==> src/rtl/serial_subtractor_if.sv <==
// Start/done handshake and operand/result bus for the bit-serial subtractor.
// The master side (controlling block) issues a start with the operands.
// The slave side (the subtractor) returns busy, done and the result.
interface serial_subtractor_if #(
  parameter int WIDTH = 8
);

  logic             start;
  logic [WIDTH-1:0] a;
  logic [WIDTH-1:0] b;
  logic             bin;
  logic             busy;
  logic             done;
  logic [WIDTH-1:0] diff;
  logic             bout;

  modport master (
    output start,
    output a,
    output b,
    output bin,
    input  busy,
    input  done,
    input  diff,
    input  bout
  );

  modport slave (
    input  start,
    input  a,
    input  b,
    input  bin,
    output busy,
    output done,
    output diff,
    output bout
  );

endinterface

==> src/rtl/serial_subtractor.sv <==
// Bit-serial subtractor computing diff = a - b - bin, one bit per clock, LSB first.
// A single full-subtractor cell is reused every cycle. The borrow is carried in a flop
// between bits. The result is assembled in a private shift register and copied to
// diff/bout only on the last bit, so partial results never appear on the outputs.
module serial_subtractor #(
  parameter int WIDTH = 8
) (
  input  logic                clk,
  input  logic                rst_n,
  serial_subtractor_if.slave  sub
);

  // The counter must hold values 0..WIDTH.
  localparam int CW = $clog2(WIDTH + 1);

  typedef enum logic {
    IDLE = 1'b0,
    RUN  = 1'b1
  } state_t;

  state_t           state_q;
  state_t           state_d;

  logic [WIDTH-1:0] a_q;
  logic [WIDTH-1:0] a_d;
  logic [WIDTH-1:0] b_q;
  logic [WIDTH-1:0] b_d;
  logic [WIDTH-1:0] res_q;
  logic [WIDTH-1:0] res_d;
  logic [WIDTH-1:0] diff_q;
  logic [WIDTH-1:0] diff_d;
  logic             br_q;
  logic             br_d;
  logic             bout_q;
  logic             bout_d;
  logic             done_q;
  logic             done_d;
  logic [CW-1:0]    cnt_q;
  logic [CW-1:0]    cnt_d;

  logic             a0;
  logic             b0;
  logic             d_bit;
  logic             borrow_next;
  logic             last_bit;

  // One full-subtractor cell acting on the low bits of the operand shift registers.
  always_comb begin
    a0          = a_q[0];
    b0          = b_q[0];
    d_bit       = a0 ^ b0 ^ br_q;
    borrow_next = (~a0 & b0) | (~(a0 ^ b0) & br_q);
    last_bit    = (cnt_q == CW'(WIDTH - 1));
  end

  // State register; reset aborts any operation in flight.
  always_ff @(posedge clk or negedge rst_n) begin
    if (!rst_n) begin
      state_q <= IDLE;
    end else begin
      state_q <= state_d;
    end
  end

  // Next-state logic. Start is only looked at while idle, so a start during a run is dropped.
  always_comb begin
    state_d = state_q;
    case (state_q)
      IDLE: begin
        if (sub.start) begin
          state_d = RUN;
        end
      end
      RUN: begin
        if (last_bit) begin
          state_d = IDLE;
        end
      end
      default: begin
        state_d = IDLE;
      end
    endcase
  end

  // Outputs decoded from the state and the result/flag registers.
  always_comb begin
    sub.busy = (state_q == RUN);
    sub.done = done_q;
    sub.diff = diff_q;
    sub.bout = bout_q;
  end

  // Datapath next values: load on an accepted start, shift one bit per RUN cycle.
  // The result is published on the last bit.
  always_comb begin
    a_d    = a_q;
    b_d    = b_q;
    res_d  = res_q;
    br_d   = br_q;
    cnt_d  = cnt_q;
    diff_d = diff_q;
    bout_d = bout_q;
    done_d = 1'b0;
    case (state_q)
      IDLE: begin
        if (sub.start) begin
          a_d   = sub.a;
          b_d   = sub.b;
          br_d  = sub.bin;
          res_d = '0;
          cnt_d = '0;
        end
      end
      RUN: begin
        res_d            = res_q >> 1;
        res_d[WIDTH-1]   = d_bit;
        a_d              = a_q >> 1;
        b_d              = b_q >> 1;
        br_d             = borrow_next;
        cnt_d            = cnt_q + CW'(1);
        if (last_bit) begin
          diff_d = res_d;
          bout_d = borrow_next;
          done_d = 1'b1;
        end
      end
      default: begin
        done_d = 1'b0;
      end
    endcase
  end

  // Datapath registers, all cleared asynchronously by reset.
  always_ff @(posedge clk or negedge rst_n) begin
    if (!rst_n) begin
      a_q    <= '0;
      b_q    <= '0;
      res_q  <= '0;
      br_q   <= 1'b0;
      cnt_q  <= '0;
      diff_q <= '0;
      bout_q <= 1'b0;
      done_q <= 1'b0;
    end else begin
      a_q    <= a_d;
      b_q    <= b_d;
      res_q  <= res_d;
      br_q   <= br_d;
      cnt_q  <= cnt_d;
      diff_q <= diff_d;
      bout_q <= bout_d;
      done_q <= done_d;
    end
  end

endmodule
==> src/flat_wrapper.sv <==
// flat-port wrapper written by rule: the top's interface ports become plain ports
module serial_subtractor_flat 
#(
  parameter int WIDTH = 8
)
  (clk, rst_n, sub_start, sub_a, sub_b, sub_bin, sub_busy, sub_done, sub_diff, sub_bout);
  serial_subtractor_if #(.WIDTH(WIDTH)) sub_i ();
  input  logic clk;
  input  logic rst_n;
  input wire logic [$bits(sub_i.start)-1:0] sub_start;
  input wire logic [$bits(sub_i.a)-1:0] sub_a;
  input wire logic [$bits(sub_i.b)-1:0] sub_b;
  input wire logic [$bits(sub_i.bin)-1:0] sub_bin;
  output wire logic [$bits(sub_i.busy)-1:0] sub_busy;
  output wire logic [$bits(sub_i.done)-1:0] sub_done;
  output wire logic [$bits(sub_i.diff)-1:0] sub_diff;
  output wire logic [$bits(sub_i.bout)-1:0] sub_bout;
  assign sub_i.start = sub_start;
  assign sub_i.a = sub_a;
  assign sub_i.b = sub_b;
  assign sub_i.bin = sub_bin;
  assign sub_busy = sub_i.busy;
  assign sub_done = sub_i.done;
  assign sub_diff = sub_i.diff;
  assign sub_bout = sub_i.bout;
  serial_subtractor #(.WIDTH(WIDTH)) u_core (.clk(clk), .rst_n(rst_n), .sub(sub_i));
endmodule
==> config.mk <==
export PLATFORM = asap7
export DESIGN_NAME = serial_subtractor_flat
export DESIGN_NICKNAME = d
export VERILOG_FILES = /design/src/rtl/serial_subtractor_if.sv /design/src/rtl/serial_subtractor.sv /design/src/flat_wrapper.sv
export SDC_FILE = /design/constraint.sdc
export NUM_CORES = 1
export LEC_CHECK = 0
export ABC_CLOCK_PERIOD_IN_PS = 181
export CAP_MARGIN = 30
export CELL_PAD_IN_SITES_DETAIL_PLACEMENT = 0
export CELL_PAD_IN_SITES_GLOBAL_PLACEMENT = 1
export CORE_MARGIN = 1
export CORE_UTILIZATION = 51
export CORNER = BC
export CTS_CLUSTER_SIZE = 8
export DETAILED_ROUTE_END_ITERATION = 10
export DONT_BUFFER_PORTS = 1
export PLACE_DENSITY_LB_ADDON = 0.1
export SETUP_SLACK_MARGIN = 2.0
export SLEW_MARGIN = 20
export SYNTH_ARGS = -nofsm -noshare
export SYNTH_HDL_FRONTEND = slang
export SYNTH_SLANG_ARGS = --single-unit
==> constraint.sdc <==
# times in ps, capacitances in fF
create_clock -name clk -period 181 [get_ports clk]
set_input_delay 36.2 -clock clk [delete_from_list [all_inputs] [get_ports clk]]
set_output_delay 36.2 -clock clk [all_outputs]
set_load 1 [all_outputs]
==> results of run 1 <==
[layer usage]
metal	routed length (microns)	vias to the layer above	track usage
M2	178	978	0.1563
M7	0	-	0
M6	0	0	0
M4	46	24	0.02860
M3	224	119	0.1339
M5	25	0	0.02545
M1	-	612	-
[synth_stat cells (all sizes together)]
| cell type | instances |
|---|---|
| INV | 18 |
| OA211 | 16 |
| OR2 | 1 |
| FA | 1 |
| DFFASRHQN | 39 |
| OR4 | 1 |
| AOI21 | 22 |
| TIEHI | 1 |
| AO21 | 4 |
| AOI22 | 1 |
| OAI21 | 7 |
| OR3 | 9 |
| BUF | 12 |
| XNOR2 | 2 |
| NOR2 | 3 |
| AO31 | 1 |
| AND3 | 3 |
| NAND2 | 17 |
| OA21 | 10 |
[stage by stage]
step	cell area [sq um]	hold WS (ps)	setup WS [ps]
final	31.04	2.696	7.861
after global routing	31.04	0.1801	2.276
after CTS	30.84	0.8676	4.488
after detailed placement	30.02	20.19	25.54
after global placement	30.02	20.06	28.47
after floorplan	28.88	19.30	24.09
[report_power, final]
part           internal (mW)  leakage [nW]  total, mW  switching, mW
Sequential             0.522          4.51      0.642          0.120
Clock                 0.0885         0.533      0.190          0.102
Combinational          0.287          8.44      0.587          0.301
[worst min-delay path by stage]
| stage | start | depth (start not counted) | slack, ps | to |
|---|---|---|---|---|
| 5_1_grt | sub_a[7] | 1 | 0.2 | u_core.a_q[7] |
| 2_1_floorplan | rst_n | 0 | 19 | u_core.a_q[0] |
| 3_5_place_dp | rst_n | 0 | 20 | u_core.sub.done |
| 6_report | sub_a[7] | 1 | 3 | u_core.a_q[7] |
| 4_1_cts | sub_start | 2 | 0.9 | u_core.res_q[2] |
| 3_3_place_gp | rst_n | 0 | 20 | u_core.sub.done |
[flip-flops by register name, summed over array words and instances, names as in the netlist]
| signal | cells |
|---|---|
| u_core.a_q | 8 |
| u_core.b_q | 8 |
| u_core.sub.diff | 8 |
| u_core.res_q | 7 |
| u_core.cnt_q | 4 |
| u_core.br_q | 1 |
| u_core.sub.bout | 1 |
| u_core.sub.busy | 1 |
| u_core.sub.done | 1 |
[cells by family (layout without fill, tap and decap cells)]
| family | Yosys count | after routing | synth area share |
|---|---|---|---|
| compound gates | 61 | 61 | 0.2571 |
| xor+xnor | 2 | 2 | 0.01178 |
| fa+ha+maj | 1 | 1 | 0.007499 |
| buf+inv | 30 | 37 | 0.06909 |
| flops | 39 | 39 | 0.5431 |
| other cells | 1 | 39 | 0.001607 |
| simple gates | 34 | 34 | 0.1098 |
[cell type report]
| type | instances | area (sq um) |
|---|---|---|
| repair buffers | 11 | 0.9769 |
| well taps | 52 | 1.516 |
| tie cells | 39 | 1.706 |
| multi-input cells | 98 | 10.51 |
| inverters | 18 | 0.8019 |
| fillers | 266 | 19.76 |
| clock buffers | 8 | 0.7436 |
| flip-flops and latches | 39 | 14.78 |
[timing repair]
item | CTS | global route
endpoints found under the setup margin | 0 | 1
hold buffers | 1 | 0
endpoints found under the hold margin | 39 | 0
setup buffers | 0 | 2
resized for setup | 0 | 1
==> impl_metrics.csv, run 1 <==
group,metric,value,unit
outcome,result_of_the_run,"finished, final reports clean",
global_routing,grtUsageTotal,0.07001,
worst_setup_path,setup.worst_path.start_class,"flop",
global_routing,grt_pass1_wl,779,microns
final_layout,post_route_cells_drive_above_1_share,0.2347,
floorplan,die_area,86.58,sq um
placed_design,detailedPlacementHpwl,340.6,microns
synthesis,post-synth-top-area-cell,"DFFASRHQNx1_ASAP7_75t_R",
detailed_routing,firstDrtPassIters,2,
clock_tree,h-tree-depth,2,
detailed_routing,vias_per_cell,6.540,
sta,finalClockSkew,3.428,ps
clock_tree,worst_skew_pair.late_latency,38,ps
power,leakage,13.48,nW
synthesis,synth.yosys.seq_area_share,0.5431,
worst_setup_path,timing.critical_path.from,"u_core.sub.busy",
synthesis,synthesis.area_per_instance,0.1620,sq um
worst_setup_path,required,145,ps
worst_hold_path,hold_path_class,"input pin to flop",
worst_setup_path,setup.worst_path.end_class,"primary output",
global_routing,largest_net_degree_at_the_start_of_global_routing,40,
final_layout,flow.area_growth_from_synthesis,14.03,%
worst_setup_path,timing.critical_path.slowest_cell_delay,58,ps
detailed_routing,ant_nets,0,
power,finalPower,1.420,mW
power,vdd_drop_max,8539,uV
power,power.density_cell_area,45730,nW/um^2
worst_setup_path,worstSetupPathDepth,2,
placed_design,finalWeightedCongestion,0.5354,
detailed_routing,drc_violations_left,0,
global_routing,first_global_vias,1604,
placed_design,placed_cells_incl_taps,254,
synthesis,ys_ff_latch,39,
final_layout,nNetsFinal,233,
final_layout,post_layout_nonfiller_instances,265,
synthesis,yosysTopAreaCellShare,0.5431,
final_layout,finalCoreUtilization,0.6111,
synthesis,netlist_top_cells_area,"DFFASRHQNx1_ASAP7_75t_R 54%, AOI21x1_ASAP7_75t_R 9.4%, OA211x2_ASAP7_75t_R 6.9%, NAND2x1_ASAP7_75t_R 5.5%, OA21x2_ASAP7_75t_R 3.7%",
worst_setup_path,cp.buffers_inverters,2,
clock_tree,cts_inserted_buffers,5,
worst_setup_path,path_cells,"INVx1 -> BUFx4f",
worst_setup_path,critical_path.top_delay_family,"flip-flops",
flow_run,timing.max_cap.violations,0,
detailed_routing,drt_iter0_markers,60,
final_layout,antennaDiodeCount,0,
sta,worstMarginPinSlew,120.6,ps
sta,final_min_period_over_clock_period,0.9566,
detailed_routing,drt_wl_total,474,microns
clock_tree,clk_transition_reported_paths,25,ps
clock_tree,clock_path_buffers,2,
synthesis,netlist-cell-type-count,23,
worst_setup_path,worstSetupPathType,"flop to primary output",
sta,hold_violations,0,
floorplan,die_h,9.305,microns
worst_setup_path,data_arrival_at_the_endpoint_of_the_critical_path,137,ps
sta,final-setup-viol-count,0,
worst_setup_path,rrSetupSlack,16,ps
floorplan,ioPinCount,31,
sta,timing_max_transition_violations_final,0,
sta,finalCriticalPeriod,173.1,ps
worst_setup_path,r2r.worst_path.cells,5,
clock_tree,tritoncts_num_sinks,39,
detailed_routing,routedWlPerCell,1.789,microns
worst_setup_path,critPathSlowestCell,"DFFASRHQNx1_ASAP7_75t_R",
clock_tree,tritoncts_clock_tree,"built",
synthesis,synth.yosys.warnings,1,
sta,timing.fmax,5776,MHz
final_layout,most-common-layout-cells,"39 x DFFASRHQNx1_ASAP7_75t_R, 39 x TIEHIx1_ASAP7_75t_R, 22 x AOI21x1_ASAP7_75t_R, 17 x INVx1_ASAP7_75t_R, 17 x NAND2x1_ASAP7_75t_R",
worst_setup_path,worst_r2r_endpoint,"u_core.res_q[1]",
worst_setup_path,endpoint,"sub_busy",
clock_tree,clock-root-buffer,"BUFx2_ASAP7_75t_R",
sta,grt_setup_unrepaired,"false",
global_routing,globalRoute.totalOverflow,0,
placed_design,placement.io_buffers,0,
detailed_routing,vias,1733,
worst_setup_path,crit_fanout,9,
floorplan,core-area,50.80,sq um
sta,relSlewSlack,0.6230,
synthesis,synthesis.instances,168,
worst_setup_path,rr_startpoint,"u_core.sub.busy",
floorplan,rows,26,
synthesis,netlist_area,27.22,sq um
floorplan,chipWidth,9.305,microns
sta,finalSetupTns,0,ps
floorplan,initial_utilization,0.5359,
Power figures use the tool's default switching activity.
==> inputs of run 2 (changes only) <==
==> constraint.sdc (replaced) <==
# times in ps, capacitances in fF
create_clock -name clk -period 181 [get_ports clk]
set_input_delay 9.05 -clock clk [delete_from_list [all_inputs] [get_ports clk]]
set_output_delay 9.05 -clock clk [all_outputs]
set_load 1 [all_outputs]
==> run 2 against run 1 <==
  * The flow now finishes with violations (hold timing)
  * Sequential power about the same
  * Die area is the same
  * Wire length grew 3.2%
  * Combinational power is 2% higher
  * Total power shrank 2.4%
  * Non-clock buffer count up 34
  * Hold slack got worse by 3.4 ps
  * Clock power decreased by 26%
  * Global-route usage increased by 0.36 points
  * Cell area is 6.9% higher
  * Setup slack improved by 3.5 ps
==> impl_metrics.csv, run 2 (synthesis results as in run 1) <==
group,metric,value,unit
final_layout,final.fill_count,269,
floorplan,initial_utilization,0.5359,
sta,final_min_period_over_clock_period,0.9372,
worst_setup_path,setup.worst_path.start_class,"flop",
detailed_routing,firstDrtPassIters,3,
final_layout,nNetsFinal,267,
floorplan,die_h,9.305,microns
sta,finalCriticalPeriod,169.6,ps
worst_setup_path,crit_fanout,14,
placed_design,placed_cells_incl_taps,254,
detailed_routing,wl_m4,36,microns
detailed_routing,ant_nets,0,
sta,hold_violations,2,
clock_tree,clock-root-buffer,"BUFx2_ASAP7_75t_R",
worst_setup_path,timing.critical_path.from,"u_core.sub.busy",
placed_design,finalWeightedCongestion,0.5467,
detailed_routing,drt_wl_total,489,microns
clock_tree,tritoncts_clock_tree,"built",
placed_design,placement.io_buffers,0,
worst_setup_path,worstSetupPathType,"flop to primary output",
clock_tree,cts_inserted_buffers,5,
worst_setup_path,rr_startpoint,"u_core.sub.busy",
clock_tree,clk_transition_reported_paths,25,ps
detailed_routing,vias,1829,
detailed_routing,wl_m3,250,microns
detailed_routing,m2_length,181,microns
worst_setup_path,setup.worst_path.end_class,"primary output",
clock_tree,tritoncts_num_sinks,39,
sta,worstMarginPinSlew,131.9,ps
floorplan,core-area,50.80,sq um
global_routing,first_global_vias,1800,
final_layout,flow.area_growth_from_synthesis,21.85,%
placed_design,placed_area,30.02,sq um
sta,hold_worst_slack,-0.7262,ps
clock_tree,worst_skew_pair.late_latency,38,ps
final_layout,most-common-layout-cells,"43 x BUFx2_ASAP7_75t_R, 39 x DFFASRHQNx1_ASAP7_75t_R, 39 x TIEHIx1_ASAP7_75t_R, 22 x AOI21x1_ASAP7_75t_R, 17 x NAND2x1_ASAP7_75t_R",
sta,grt_setup_unrepaired,"false",
sta,relSlewSlack,0.5879,
global_routing,m3_track_demand_over_resource,0.1488,
detailed_routing,routedWlPerCell,1.646,microns
worst_setup_path,required,172,ps
final_layout,finalInstanceArea,33.17,sq um
global_routing,grt_util_m2,0.1596,
global_routing,grt_pass1_wl,827,microns
clock_tree,h-tree-depth,2,
final_layout,post_layout_nonfiller_instances,297,
sta,finalSetupTns,0,ps
floorplan,ioPinCount,31,
outcome,result_of_the_run,"finished, violations left",
power,leakage,14.87,nW
global_routing,gr-max-usage-layer,"M2",
clock_tree,setup_buffers_after_cts,0,
worst_hold_path,hold_path_class,"input pin to async pin",
global_routing,grtUsageTotal,0.07364,
sta,timing_max_transition_violations_final,0,
final_layout,antennaDiodeCount,0,
sta,final-setup-viol-count,0,
worst_setup_path,data_arrival_at_the_endpoint_of_the_critical_path,161,ps
placed_design,detailedPlacementHpwl,344.4,microns
final_layout,layout.cells.most_common,"BUFx2_ASAP7_75t_R",
global_routing,largest_net_degree_at_the_start_of_global_routing,40,
power,power.density_cell_area,41760,nW/um^2
outcome,failed_checks,"hold timing",
floorplan,chipWidth,9.305,microns
floorplan,rows,26,
final_layout,post_route_cells_drive_above_1_share,0.3388,
global_routing,globalRoutem4Util,0.02954,
sta,finalClockSkew,3.682,ps
clock_tree,clock_path_buffers,2,
detailed_routing,vias_per_cell,6.158,
detailed_routing,drc_violations_left,0,
power,vdd_drop_max,7035,uV
global_routing,globalRoute.totalOverflow,0,
flow_run,timing.max_cap.violations,0,
sta,timing.fmax,5895,MHz
detailed_routing,drt_iter0_markers,79,
floorplan,die_area,86.58,sq um
[run 2: cell count changes in the layout (fill, tap and decap cells not counted), sizes merged]
cell	before	now
BUF	19	51
[run 2: cell type report]
| type | count | area [sq um] | share of cell area |
|---|---|---|---|
| clock buffer | 6 | 0.4374 | 0.01319 |
| inverter | 18 | 0.8165 | 0.02462 |
| multi-input combinational | 98 | 10.51 | 0.3169 |
| sequential | 39 | 14.78 | 0.4457 |
| tap | 52 | 1.516 | 0.04571 |
| tie | 39 | 1.706 | 0.05143 |
| timing repair buffer | 45 | 3.397 | 0.1024 |
[run 2: per-layer routing]
metal  vias up  share of wire
M7           -              0
M6           0              0
M5           0          0.041
M4          25          0.074
M3          90           0.51
M2        1036           0.37
M1         678              -
[run 2: report_power, final]
| part | internal [mW] | leakage, nW | switching (mW) | total (mW) |
|---|---|---|---|---|
| sequential | 0.522 | 4.51 | 0.121 | 0.643 |
| clock | 0.0446 | 0.261 | 0.0967 | 0.141 |
| combinational | 0.292 | 10.1 | 0.308 | 0.601 |
[run 2: what timing repair did]
action	4_1_cts	5_1_grt
hold buffers	36	1
endpoints found under the setup margin	1	0
resized for setup	1	0
endpoints found under the hold margin	68	1
[run 2: per-stage QoR]
step / total power [mW] / hold slack (ps) / utilization / setup WS, ps
detailed placement: 1.220 / -7.003 / 0.5910 / 24.71
floorplan: 1.156 / -7.854 / - / 35.02
global placement: 1.203 / -7.039 / 0.5910 / 26.86
finish: 1.385 / -0.7262 / 0.6530 / 11.38
global route: 1.431 / 1.498 / 0.6530 / 6.576
CTS: 1.386 / 0.4272 / 0.6516 / 11.92
[run 2: worst paths after layout]
path,end,slack [ps],depth (start not counted)
max,sub_busy,11,2
min,u_core.sub.done,-0.7,2
max reg2reg,u_core.sub.diff[2],15,4
min reg2reg,u_core.b_q[5],37,1
max in group asynchronous,u_core.b_q[6],149,2
min in group clk,u_core.b_q[3],1,4
[run 2: worst max-delay path: stages (launching register included)]
cell and delay [ps]:
DFFASRHQNx1_ASAP7_75t_R 62, INVx2_ASAP7_75t_R 30, BUFx3_ASAP7_75t_R 29
==> inputs of run 3 (changes only) <==
--- a/config.mk
+++ b/config.mk
@@ -9,7 +9,7 @@
 export CAP_MARGIN = 30
 export CELL_PAD_IN_SITES_DETAIL_PLACEMENT = 0
 export CELL_PAD_IN_SITES_GLOBAL_PLACEMENT = 1
-export CORE_MARGIN = 1
+export CORE_MARGIN = 2
 export CORE_UTILIZATION = 51
 export CORNER = BC
 export CTS_CLUSTER_SIZE = 8
==> run 3 against run 2 <==
  * The flow now finishes without violations
  * Total power grew 3.3%
  * Clock skew rose by 0.93 ps
  * Critical endpoint is now u_core.sub.diff[4]
  * Highest routed layer unchanged
  * Non-clock buffer count increased by 1
  * Flip-flop and latch count did not move
==> impl_metrics.csv, run 3 (synthesis results as in run 1) <==
group,metric,value,unit
final_layout,multi_input_area,10.51,sq um
sta,timing_max_transition_violations_final,0,
final_layout,flow.area_growth_from_synthesis,23.30,%
placed_design,placement.io_buffers,0,
placed_design,placed_cells_incl_taps,253,
sta,hold_violations,0,
clock_tree,setup_buffers_after_cts,0,
worst_setup_path,required,206,ps
final_layout,most-common-layout-cells,"45 x BUFx2_ASAP7_75t_R, 39 x DFFASRHQNx1_ASAP7_75t_R, 39 x TIEHIx1_ASAP7_75t_R, 22 x AOI21x1_ASAP7_75t_R",
power,vdd_drop_max,8273,uV
sta,hold_worst_slack,0.1726,ps
final_layout,post_route_cells_drive_above_1_share,0.3427,
placed_design,post_place_setup_slack,27.58,ps
final_layout,finalInstanceArea,33.56,sq um
detailed_routing,ant_nets,0,
sta,finalCriticalPeriod,159.5,ps
sta,setup_ws,21.50,ps
final_layout,finalCoreUtilization,0.6607,
sta,worstMarginPinSlew,122.3,ps
placed_design,finalWeightedCongestion,0.5536,
sta,grt_setup_unrepaired,"false",
detailed_routing,vias,1882,
detailed_routing,m2_length,186,microns
worst_setup_path,setup.worst_path.start_class,"flop",
global_routing,globalRoute.totalOverflow,0,
clock_tree,clock_path_buffers,2,
worst_setup_path,crit_fanout,10,
clock_tree,h-tree-depth,2,
power,leakage,15.17,nW
floorplan,initial_utilization,0.5359,
detailed_routing,drt_wl_total,518,microns
clock_tree,clock-root-buffer,"BUFx2_ASAP7_75t_R",
worst_setup_path,data_arrival_at_the_endpoint_of_the_critical_path,184,ps
global_routing,largest_net_degree_at_the_start_of_global_routing,40,
floorplan,ioPinCount,31,
floorplan,chipWidth,11.31,microns
floorplan,rows,26,
final_layout,final.fill_count,271,
clock_tree,clk_transition_reported_paths,27,ps
detailed_routing,wl_m3,247,microns
detailed_routing,firstDrtPassIters,2,
detailed_routing,routedWlPerCell,1.727,microns
placed_design,placed_area,29.93,sq um
sta,finalSetupTns,0,ps
power,finalPower,1.431,mW
global_routing,grt_pass1_wl,870,microns
worst_setup_path,setup.worst_path.end_class,"flop",
global_routing,first_global_vias,1799,
final_layout,post_layout_nonfiller_instances,300,
outcome,result_of_the_run,"finished, final reports clean",
sta,final-setup-viol-count,0,
worst_setup_path,path_cells,"OR4x1 -> BUFx3 -> OA21x2 -> AOI21x1",
detailed_routing,drt_iter0_markers,44,
clock_tree,cts_inserted_buffers,5,
detailed_routing,wl_m4,60,microns
worst_setup_path,critPathSlowestCell,"DFFASRHQNx1_ASAP7_75t_R",
floorplan,core-area,50.80,sq um
detailed_routing,vias_per_cell,6.273,
sta,relSlewSlack,0.6178,
sta,timing.fmax,6270,MHz
clock_tree,worst_skew_pair.late_latency,39,ps
clock_tree,tritoncts_num_sinks,39,
final_layout,layout.cells.most_common,"BUFx2_ASAP7_75t_R",
placed_design,detailedPlacementHpwl,364.8,microns
worst_hold_path,hold_path_class,"input pin to async pin",
sta,finalClockSkew,4.609,ps
global_routing,grtUsageTotal,0.05308,
detailed_routing,drc_violations_left,0,
floorplan,die_area,127.8,sq um
floorplan,die_h,11.31,microns
worst_setup_path,timing.critical_path.slowest_cell_delay,58,ps
clock_tree,tritoncts_clock_tree,"built",
worst_setup_path,worstSetupPathType,"flop to flop",
final_layout,antennaDiodeCount,0,
flow_run,timing.max_cap.violations,0,
power,power.density_cell_area,42640,nW/um^2
final_layout,seqCellArea,14.78,sq um
final_layout,nNetsFinal,268,
sta,final_min_period_over_clock_period,0.8812,
## run 3: cell types whose count changed in the layout (fill, tap and decap cells not counted), sizes merged
| cell | delta |
|---|---|
| BUF | +3 |
## run 3: timing repair
| action | 4_1_cts | 5_1_grt |
|---|---|---|
| endpoints found under the setup margin | 0 | 0 |
| gates resized for setup | 0 | 0 |
| endpoints found under the hold margin | 68 | 0 |
| hold buffers | 39 | 0 |
## run 3: metal layers
metal  GRT usage  up-vias  share of wire
M7             0        -              0
M6             0        0              0
M5       0.01738        0          0.046
M4       0.02487       24           0.12
M3        0.1016      138           0.48
M2        0.1168     1038           0.36
M1             -      682              -
## run 3: critical path: cells and delay by family (launching register included)
kind	cells	cell delay [ps]
buf+inv	1	22
simple gates	1	34
flops	1	58
compound gates	2	30
## run 3: final timing paths
| path | start | to | slack, ps | depth (start not counted) |
|---|---|---|---|---|
| hold reg to reg | u_core.a_q[6] | u_core.a_q[5] | 37 | 1 |
| hold / removal | rst_n | u_core.sub.diff[6] | 0.2 | 2 |
| setup / recovery | u_core.cnt_q[0] | u_core.sub.diff[4] | 21 | 4 |
| min in group clk | sub_bin | u_core.br_q | 8 | 5 |
| setup reg to reg | u_core.cnt_q[0] | u_core.sub.diff[4] | 21 | 4 |
| max in group asynchronous | rst_n | u_core.b_q[5] | 154 | 2 |
## run 3: power by group
| part | leakage, nW | internal (mW) | switching, mW |
|---|---|---|---|
| Sequential | 4.51 | 0.522 | 0.122 |
| Combinational | 10.1 | 0.287 | 0.304 |
| Clock | 0.565 | 0.0938 | 0.102 |
## run 3: cell type report
cell class | count | share of cell area
flip-flops and latches | 39 | 0.4405
repair buffers | 46 | 0.1030
well taps | 52 | 0.04518
tie cells | 39 | 0.05083
multi-input cells | 98 | 0.3132
inverters | 18 | 0.02389
clock buffers | 8 | 0.02346
